`src/rtl/shift_sequencer.sv`:
```
// shift_sequencer
//   Iterative shift controller for the CPU's 8-bit shift unit. An accepted
//   instruction is executed one bit position per clock. Completion is
//   reported with a one-cycle done pulse. Immediate, zero-amount and
//   illegal ops complete in a single cycle without shifting.
//
// Ports
//   clk         system clock, rising edge
//   rst_n       asynchronous active-low reset
//   start_i     request, sampled only while idle
//   instr_i     [AMTW+2:3] shift amount, [2:0] op
//               (000 LSL, 001 LSR, 010 RSR, 011 RSL, 100 ASR, 101-111 illegal)
//   imm_i       immediate: result is in_data_i unchanged
//   in_data_i   operand, sampled with start_i
//   busy_o      operation in progress (accept+1 through done cycle)
//   done_o      one-cycle completion pulse
//   out_data_o  result, valid with done_o, held until the next accept
//   carry_o     last bit shifted out or wrapped
//   zero_o      out_data_o == 0, valid with done_o, held
//   illegal_o   op was 101-111 (non-immediate), valid with done_o, held
//
// WIDTH must equal 2**AMTW.
module shift_sequencer #(
    parameter int WIDTH = 8,
    parameter int AMTW  = 3
) (
    input  logic              clk,
    input  logic              rst_n,
    input  logic              start_i,
    input  logic [AMTW+2:0]   instr_i,
    input  logic              imm_i,
    input  logic [WIDTH-1:0]  in_data_i,
    output logic              busy_o,
    output logic              done_o,
    output logic [WIDTH-1:0]  out_data_o,
    output logic              carry_o,
    output logic              zero_o,
    output logic              illegal_o
);

    typedef enum logic [1:0] {IDLE, SHIFT, DONE} state_t;

    localparam logic [2:0] OP_LSL = 3'b000;
    localparam logic [2:0] OP_LSR = 3'b001;
    localparam logic [2:0] OP_RSR = 3'b010;
    localparam logic [2:0] OP_RSL = 3'b011;
    localparam logic [2:0] OP_ASR = 3'b100;

    state_t            state_q, state_d;
    logic [AMTW-1:0]   cnt_q, cnt_d;
    logic [WIDTH-1:0]  work_q, work_d;
    logic [2:0]        op_q, op_d;
    logic              carry_q, carry_d;
    logic              zero_q, zero_d;
    logic              illegal_q, illegal_d;

    logic [2:0]        op_in;
    logic [AMTW-1:0]   amt_in;
    logic              op_bad;
    logic [WIDTH-1:0]  step_w;
    logic              step_c;

    assign op_in  = instr_i[2:0];
    assign amt_in = instr_i[AMTW+2:3];
    assign op_bad = (op_in > OP_ASR);

    // One-bit step of the latched op on the work register.
    always_comb begin
        step_w = work_q;
        step_c = carry_q;
        case (op_q)
            OP_LSL: begin step_w = {work_q[WIDTH-2:0], 1'b0};            step_c = work_q[WIDTH-1]; end
            OP_LSR: begin step_w = {1'b0, work_q[WIDTH-1:1]};            step_c = work_q[0];       end
            OP_ASR: begin step_w = {work_q[WIDTH-1], work_q[WIDTH-1:1]}; step_c = work_q[0];       end
            OP_RSR: begin step_w = {work_q[0], work_q[WIDTH-1:1]};       step_c = work_q[0];       end
            OP_RSL: begin step_w = {work_q[WIDTH-2:0], work_q[WIDTH-1]}; step_c = work_q[WIDTH-1]; end
            default: ;
        endcase
    end

    always_comb begin
        state_d   = state_q;
        cnt_d     = cnt_q;
        work_d    = work_q;
        op_d      = op_q;
        carry_d   = carry_q;
        zero_d    = zero_q;
        illegal_d = illegal_q;
        case (state_q)
            IDLE: begin
                if (start_i) begin
                    work_d    = in_data_i;
                    op_d      = op_in;
                    cnt_d     = amt_in;
                    carry_d   = 1'b0;
                    // Immediate mode overrides op decoding entirely.
                    illegal_d = ~imm_i & op_bad;
                    if (imm_i || amt_in == '0 || op_bad) begin
                        state_d = DONE;
                        zero_d  = (in_data_i == '0);
                    end else begin
                        state_d = SHIFT;
                    end
                end
            end
            SHIFT: begin
                work_d  = step_w;
                carry_d = step_c;
                cnt_d   = cnt_q - AMTW'(1);
                if (cnt_q == AMTW'(1)) begin
                    state_d = DONE;
                    zero_d  = (step_w == '0);
                end
            end
            DONE:    state_d = IDLE;
            default: state_d = IDLE;
        endcase
    end

    always_ff @(posedge clk or negedge rst_n) begin
        if (!rst_n) begin
            state_q   <= IDLE;
            cnt_q     <= '0;
            work_q    <= '0;
            op_q      <= '0;
            carry_q   <= 1'b0;
            zero_q    <= 1'b0;
            illegal_q <= 1'b0;
        end else begin
            state_q   <= state_d;
            cnt_q     <= cnt_d;
            work_q    <= work_d;
            op_q      <= op_d;
            carry_q   <= carry_d;
            zero_q    <= zero_d;
            illegal_q <= illegal_d;
        end
    end

    // Outputs are direct register values or decodes of the state register.
    assign busy_o     = (state_q != IDLE);
    assign done_o     = (state_q == DONE);
    assign out_data_o = work_q;
    assign carry_o    = carry_q;
    assign zero_o     = zero_q;
    assign illegal_o  = illegal_q;

endmodule

```
`config.mk`:
```
export PLATFORM = ihp-sg13g2
export DESIGN_NAME = shift_sequencer
export DESIGN_NICKNAME = d
export VERILOG_FILES = /design/src/rtl/shift_sequencer.sv
export SDC_FILE = /design/constraint.sdc
export NUM_CORES = 1
export LEC_CHECK = 0
export ABC_AREA = 1
export ABC_CLOCK_PERIOD_IN_PS = 850
export BUFFER_PORTS_ARGS = -buffer_cell sg13g2_buf_2
export CORE_MARGIN = 22
export CORE_UTILIZATION = 51
export CTS_BUF_LIST = sg13g2_buf_8
export DETAILED_ROUTE_END_ITERATION = 8
export PLACE_DENSITY = 0.89
export SLEW_MARGIN = 20
export SYNTH_ARGS = -nofsm -noshare
export SYNTH_HDL_FRONTEND = slang
export SYNTH_SLANG_ARGS = --single-unit
```
`constraint.sdc`:
```
create_clock -name clk -period 0.85 [get_ports clk]
set_input_delay 0 -clock clk [delete_from_list [all_inputs] [get_ports clk]]
set_output_delay 0 -clock clk [all_outputs]
set_load 0.01 [all_outputs]
```
==> run metrics, run 1 <==
status complete, but fails checks; failing checks setup timing; max-slew violations 0; CORE AREA 4257 sq um; Slowest-stage cell, CP dfrbpq_2; # DRC 0; Seq/Total Area, Yosys 0.4137; gr ovfl total 0; worst-path cell chain nor2_2 -> nand2_2 -> nand2_2 -> a22oi_1 -> nand2_1 -> nor2_1 -> nand2_1 -> a21oi_1; final-layout fill cell count 191; max-fanout violation count 0; CP delay by family, top simple AND/OR/NAND/NOR gates; first-pass GRT wire length 8668 um; crit-path max FO 8; post-DP HPWL 4139 um; Netlist cell types 23; router iterations before antenna repair 4; setup_tns -1.811 ns; H-tree lvl count 2; Largest stage delay, worst path roughly 0.21 ns; DRT iter0 DRCs between 100 and 150; ys flop type dfrbpq_1; Synth Area per Inst 13.00 sq um; final hold vios 0; CTS clk-pin slew, worst paths roughly 0.03 ns; mapped cell area ~2200 sq um; final setup fails 14; initial antenna violation count 0; minimum clock period around 1.1 ns; synthesized instance count about 170; num ports 31; post-route worst setup slack -0.2083 ns; clock insertion delay at the later pin of the skew report between 0.1 and 0.15 ns; VDD IR max roughly 31 mV; Register Area 939.9 sq um; GP Congestion 0.5435; Critical Path RT roughly 0.87 ns; # port buffers 30; PwrDens 1838 nW/um^2; kind of critical path reg -> reg; largest net degree at the start of global routing 9; YS warnings 1; DR WL/cell approximately 22 um; final wirelength 5720 um; vias in the first global route 1386; clk buf depth 2; cts hold-fix bufs 0; Slew headroom 0.9194; fin crit share 1.245; Worst Path Arrival 1.08 ns; Least-Margin Pin Slew 0.2020 ns; Net Count, Synth 191; Worst Hold Class in -> reg; CTS Sinks 19; Max Freq 0.9449 GHz; clk_skew 0.002481 ns; CTS tree built; wire length on Metal3 2312 um; Max Cap Violations 0; multi-input logic area 1237 sq um; Die X 110.4 um; Pwr Total a little under 0.006 W; Area Growth Syn to Fin 42.58%; DRT Metal2 WL 3098 um; die area 12190 sq um; register bit count reported by yosys 19; root buffer cell buf_8; # rows 17; Initial Utilization 0.5286; drt via density 5.536; Die Y 110.4 um; Nets 278; CP Launch Type flip-flop; diodes inserted 0; RSZ-0062 raised after global routing yes; pre-CTS worst setup slack -0.1479 ns; Pleak 91.10 nW; Metal4 WL 309 um; All-Layer GR Usage 0.06479; CP endpoint kind flip-flop; share of layout cells above drive strength 1 0.3755; Critical path buffers and inverters 0; Vias 1445; tap cells 0; Post-DRT Antenna Nets 0; TritonCTS buffer count 5
power breakdown:
group          internal, W  switching, W
Sequential         0.00183      0.000241
Combinational      0.00141       0.00171
Clock             0.000444      0.000257
Total              0.00368       0.00221
placed cells by master, fill, tap and decap left out, types with 2 or more instances in the layout:
master and instances:
inv_4 2, buf_4 3, nand2_2 21, buf_2 35, nor3_1 7, inv_1 20, inv_2 4, a21o_1 8
dfrbpq_1 14, o21ai_1 23, nor2_1 16, buf_1 41, buf_8 9, nand3_1 6, nor2_2 15, a21oi_1 7
dfrbpq_2 5, nand2_1 16
path summary, 6_finish.rpt:
check | slack, ns | end | start | cells past startpoint
worst min-delay path | 0.04 | op_q[2] | instr_i[2] | 3
max in group asynchronous | 0.50 | out_data_o[6] | rst_n | 2
worst min register to register | 0.30 | carry_o | carry_o | 2
worst max register to register | -0.21 | zero_o | op_q[0] | 8
min in group asynchronous | 0.08 | state_q[1] | rst_n | 1
worst max-delay path | -0.21 | zero_o | op_q[0] | 8
Yosys cell counts (3+ instances only):
cell      instances  area [sq um]
nand2_2           3         32.66
nor2_1           21         152.4
o21ai_1          23         208.7
nand3_1           6         54.43
nor3_1            8         72.58
nand2_1          34         246.8
a21o_1            8         101.6
inv_1            19         103.4
inv_2             3         21.77
nor2_2           10         108.9
a21oi_1           8         72.58
dfrbpq_1         19         930.8
through the flow:
stage / hold WS [ns] / util / cells / instance area [sq um]
floorplan: 0.09701 / - / 173 / 2261
global placement: 0.1778 / 0.6654 / 241 / 2832
detailed placement: 0.1858 / 0.6654 / 241 / 2832
CTS: 0.03055 / 0.7212 / 257 / 3070
global route: 0.02592 / 0.7536 / 261 / 3208
finish: 0.03606 / 0.7536 / 261 / 3208
sequential cells by signal, summed over array words and instances (netlist names):
register    count
state_q         2
cnt_q           3
zero_o          1
op_q            3
carry_o         1
out_data_o      8
illegal_o       1
per-layer routing:
metal | GRT usage | up-vias | part of all wire
Metal1 | - | 750 | -
Metal3 | 0.09233 | 60 | 0.40
Metal2 | 0.1782 | 635 | 0.54
Metal5 | 0 | - | 0
Metal4 | 0 | 0 | 0.054
what timing repair did:
action / in CTS / in global routing
endpoints found under the hold margin: 0 / 0
setup endpoints to repair: 16 / 16
gates resized for setup: 11 / 29
gates cloned: 0 / 0
setup buffers: 8 / 8
pin swaps: 2 / 25
logic make-up after synthesis:
family                 after synthesis  synth area share
flip-flops                          19            0.4137
AO/OA/AOI/OAI                       40            0.1750
AND/OR/NAND/NOR                     87            0.3242
XOR/XNOR                             1          0.006452
buffers and inverters               26           0.08065
worst reg2reg max path, stage by stage, from the launching register on:
cell	delay, ns
dfrbpq_2	0.21
nor2_2	0.06
nand2_2	0.04
nand2_2	0.13
a22oi_1	0.21
nand2_1	0.09
nor2_1	0.07
nand2_1	0.06
a21oi_1	0.07
cell type report:
type                       count  share of cell area
clock buffer                   5             0.03676
multi-input combinational    128              0.3857
clock inverter                 3            0.005090
timing repair buffer          83              0.2347
inverter                      23             0.04468
sequential                    19              0.2930
Power figures use the tool's default switching activity.
==> run 2: changes to the inputs <==
==> constraint.sdc (replaced) <==
create_clock -name clk -period 0.85 [get_ports clk]
set_input_delay 0.085 -clock clk [delete_from_list [all_inputs] [get_ports clk]]
set_output_delay 0.085 -clock clk [all_outputs]
set_load 0.01 [all_outputs]
==> run 2 against run 1 <==
  * The run still ends with setup timing unresolved
  * Clock power shrank 0.9%
  * Via count grew 5.6%
  * Worst setup slack gained 0.00072 ns
  * Sequential cell count is the same
  * Sequential power is essentially flat
  * Global-route usage grew 0.22 points
  * Core utilization grew 1.9 points
  * Fmax is essentially flat
  * Largest cell class unchanged
==> run metrics, run 2 (synthesized netlist as in run 1, its figures left out) <==
largest net degree at the start of global routing 9 (unchanged); DR WL/cell 23.52 um (+7.3%); CTS Sinks 19 (unchanged); max FFs per register 8 (unchanged); minimum clock period 1.058 ns (-0.0007180 ns); vias in the first global route 1452 (+4.8%); drt via density 5.758 (+4.0%); TritonCTS buffer count 5 (unchanged); diodes inserted 0 (unchanged); CP Launch Type flip-flop; design area 3288 sq um (+2.5%); failing checks setup timing; Max Cap Violations 0 (unchanged); clk_skew 0.004257 ns (+0.001776 ns); post-DP HPWL 4139 um (about the same); CORE AREA 4257 sq um (unchanged); max-fanout violation count 0 (unchanged); cts hold-fix bufs 0 (unchanged); VDD IR max 23.39 mV (-25%); Hold WS 0.1213 ns (+0.08526 ns); All-Layer GR Usage 0.06700 (+0.002211); Max Freq 0.9455 GHz (about the same); # port buffers 30 (unchanged); CTS clk-pin slew, worst paths 0.03 ns (about the same); Vias 1526 (+5.6%); clk buf depth 2 (unchanged); GP Congestion 0.5434 (about the same); Area after DPL 2832 sq um (unchanged); fin crit share 1.244 (about the same); tap cells 0 (unchanged); final setup fails 13 (-1); crit-path max FO 7 (-1); DRT iter0 DRCs 138 (+29%); clock insertion delay at the later pin of the skew report 0.14 ns (about the same); router iterations before antenna repair 4 (unchanged); # rows 17 (unchanged); die area 12190 sq um (unchanged); Die Y 110.4 um (unchanged); final wirelength 6233 um (+9.0%); Least-Margin Pin Slew 0.1932 ns (-0.008881 ns); PwrDens 1855 nW/um^2 (+0.94%); CP endpoint kind flip-flop; pre-CTS worst setup slack -0.1510 ns (-0.003076 ns); share of layout cells above drive strength 1 0.4113 (+0.03584); num ports 31 (unchanged); # DRC 0 (unchanged); Slew headroom 0.9230 (+0.003542); Pwr Total 0.006099 W (+3.5%); Pleak 89.33 nW (-1.9%); Worst Hold Class in -> reg; Initial Utilization 0.5286 (unchanged); root buffer cell buf_8; Nets 282 (+1.4%); final hold vios 0 (unchanged); status complete, but fails checks; Die X 110.4 um (unchanged); CTS tree built; gr ovfl total 0 (unchanged); most frequent cells in the layout buf_2, buf_1, o21ai_1; Area Growth Syn to Fin 46.13%; final-layout fill cell count 182 (-4.7%); initial antenna violation count 0 (unchanged); RSZ-0062 raised after global routing yes; kind of critical path reg -> reg; Worst Path Arrival 1.08 ns (about the same); max-slew violations 0 (unchanged); first-pass GRT wire length 8870 um (+2.3%); Critical Path RT 0.87 ns (about the same); post-route worst setup slack -0.2076 ns (+0.0007180 ns); H-tree lvl count 2 (unchanged); Post-DRT Antenna Nets 0 (unchanged)
[run 2: worst max-delay path: stages (launching register included)]
cell and delay (ns):
dfrbpq_2 0.21, nor2_2 0.06, nand2_2 0.04, nand2_2 0.10
buf_1 0.10, a22oi_1 0.14, nand2_1 0.12, nor2_2 0.07
nand2_2 0.06, a21oi_2 0.06
[run 2: cell type report]
class                           instances  area (sq um)  share of cell area
Multi-Input combinational cell        128          1265              0.3847
Sequential cell                        19         939.9              0.2859
Timing Repair Buffer                   87         800.2              0.2434
Inverter                               23         148.8             0.04525
Clock buffer                            5         117.9             0.03587
Clock inverter                          3         16.33            0.004967
[run 2: final timing paths]
check / start / to / slack, ns / cells after the start
max in group asynchronous: rst_n / out_data_o[1] / 0.42 / 2
min: instr_i[2] / op_q[2] / 0.12 / 3
max reg2reg: op_q[1] / zero_o / -0.21 / 9
min reg2reg: illegal_o / illegal_o / 0.30 / 2
min in group asynchronous: rst_n / state_q[1] / 0.17 / 1
max: op_q[1] / zero_o / -0.21 / 9
[run 2: routing by layer]
| metal | GRT usage | routed length [um] | vias up |
|---|---|---|---|
| Metal5 | 0 | 0 | - |
| Metal3 | 0.09794 | 2567 | 71 |
| Metal4 | 0 | 388 | 0 |
| Metal1 | - | - | 763 |
| Metal2 | 0.1810 | 3277 | 692 |
[run 2: repair_timing]
item	in CTS	in global routing
setup endpoints to repair	16	18
setup buffers	6	15
gates resized for setup	27	25
pin swaps	27	22
[run 2: power by group]
part | switching (W) | internal (W) | total (W)
registers | 0.000242 | 0.00183 | 0.00207
clock network | 0.000251 | 0.000444 | 0.000694
logic | 0.00187 | 0.00147 | 0.00333
total | 0.00236 | 0.00374 | 0.00610
[run 2: stage by stage]
| stage | setup TNS, ns | utilization | std cells |
|---|---|---|---|
| floorplan | -0.05527 | - | 173 |
| global placement | -0.4562 | 0.6654 | 241 |
| detailed placement | -0.8117 | 0.6654 | 241 |
| CTS | -1.132 | 0.7302 | 254 |
| global route | -2.726 | 0.7724 | 265 |
| finish | -1.607 | 0.7724 | 265 |
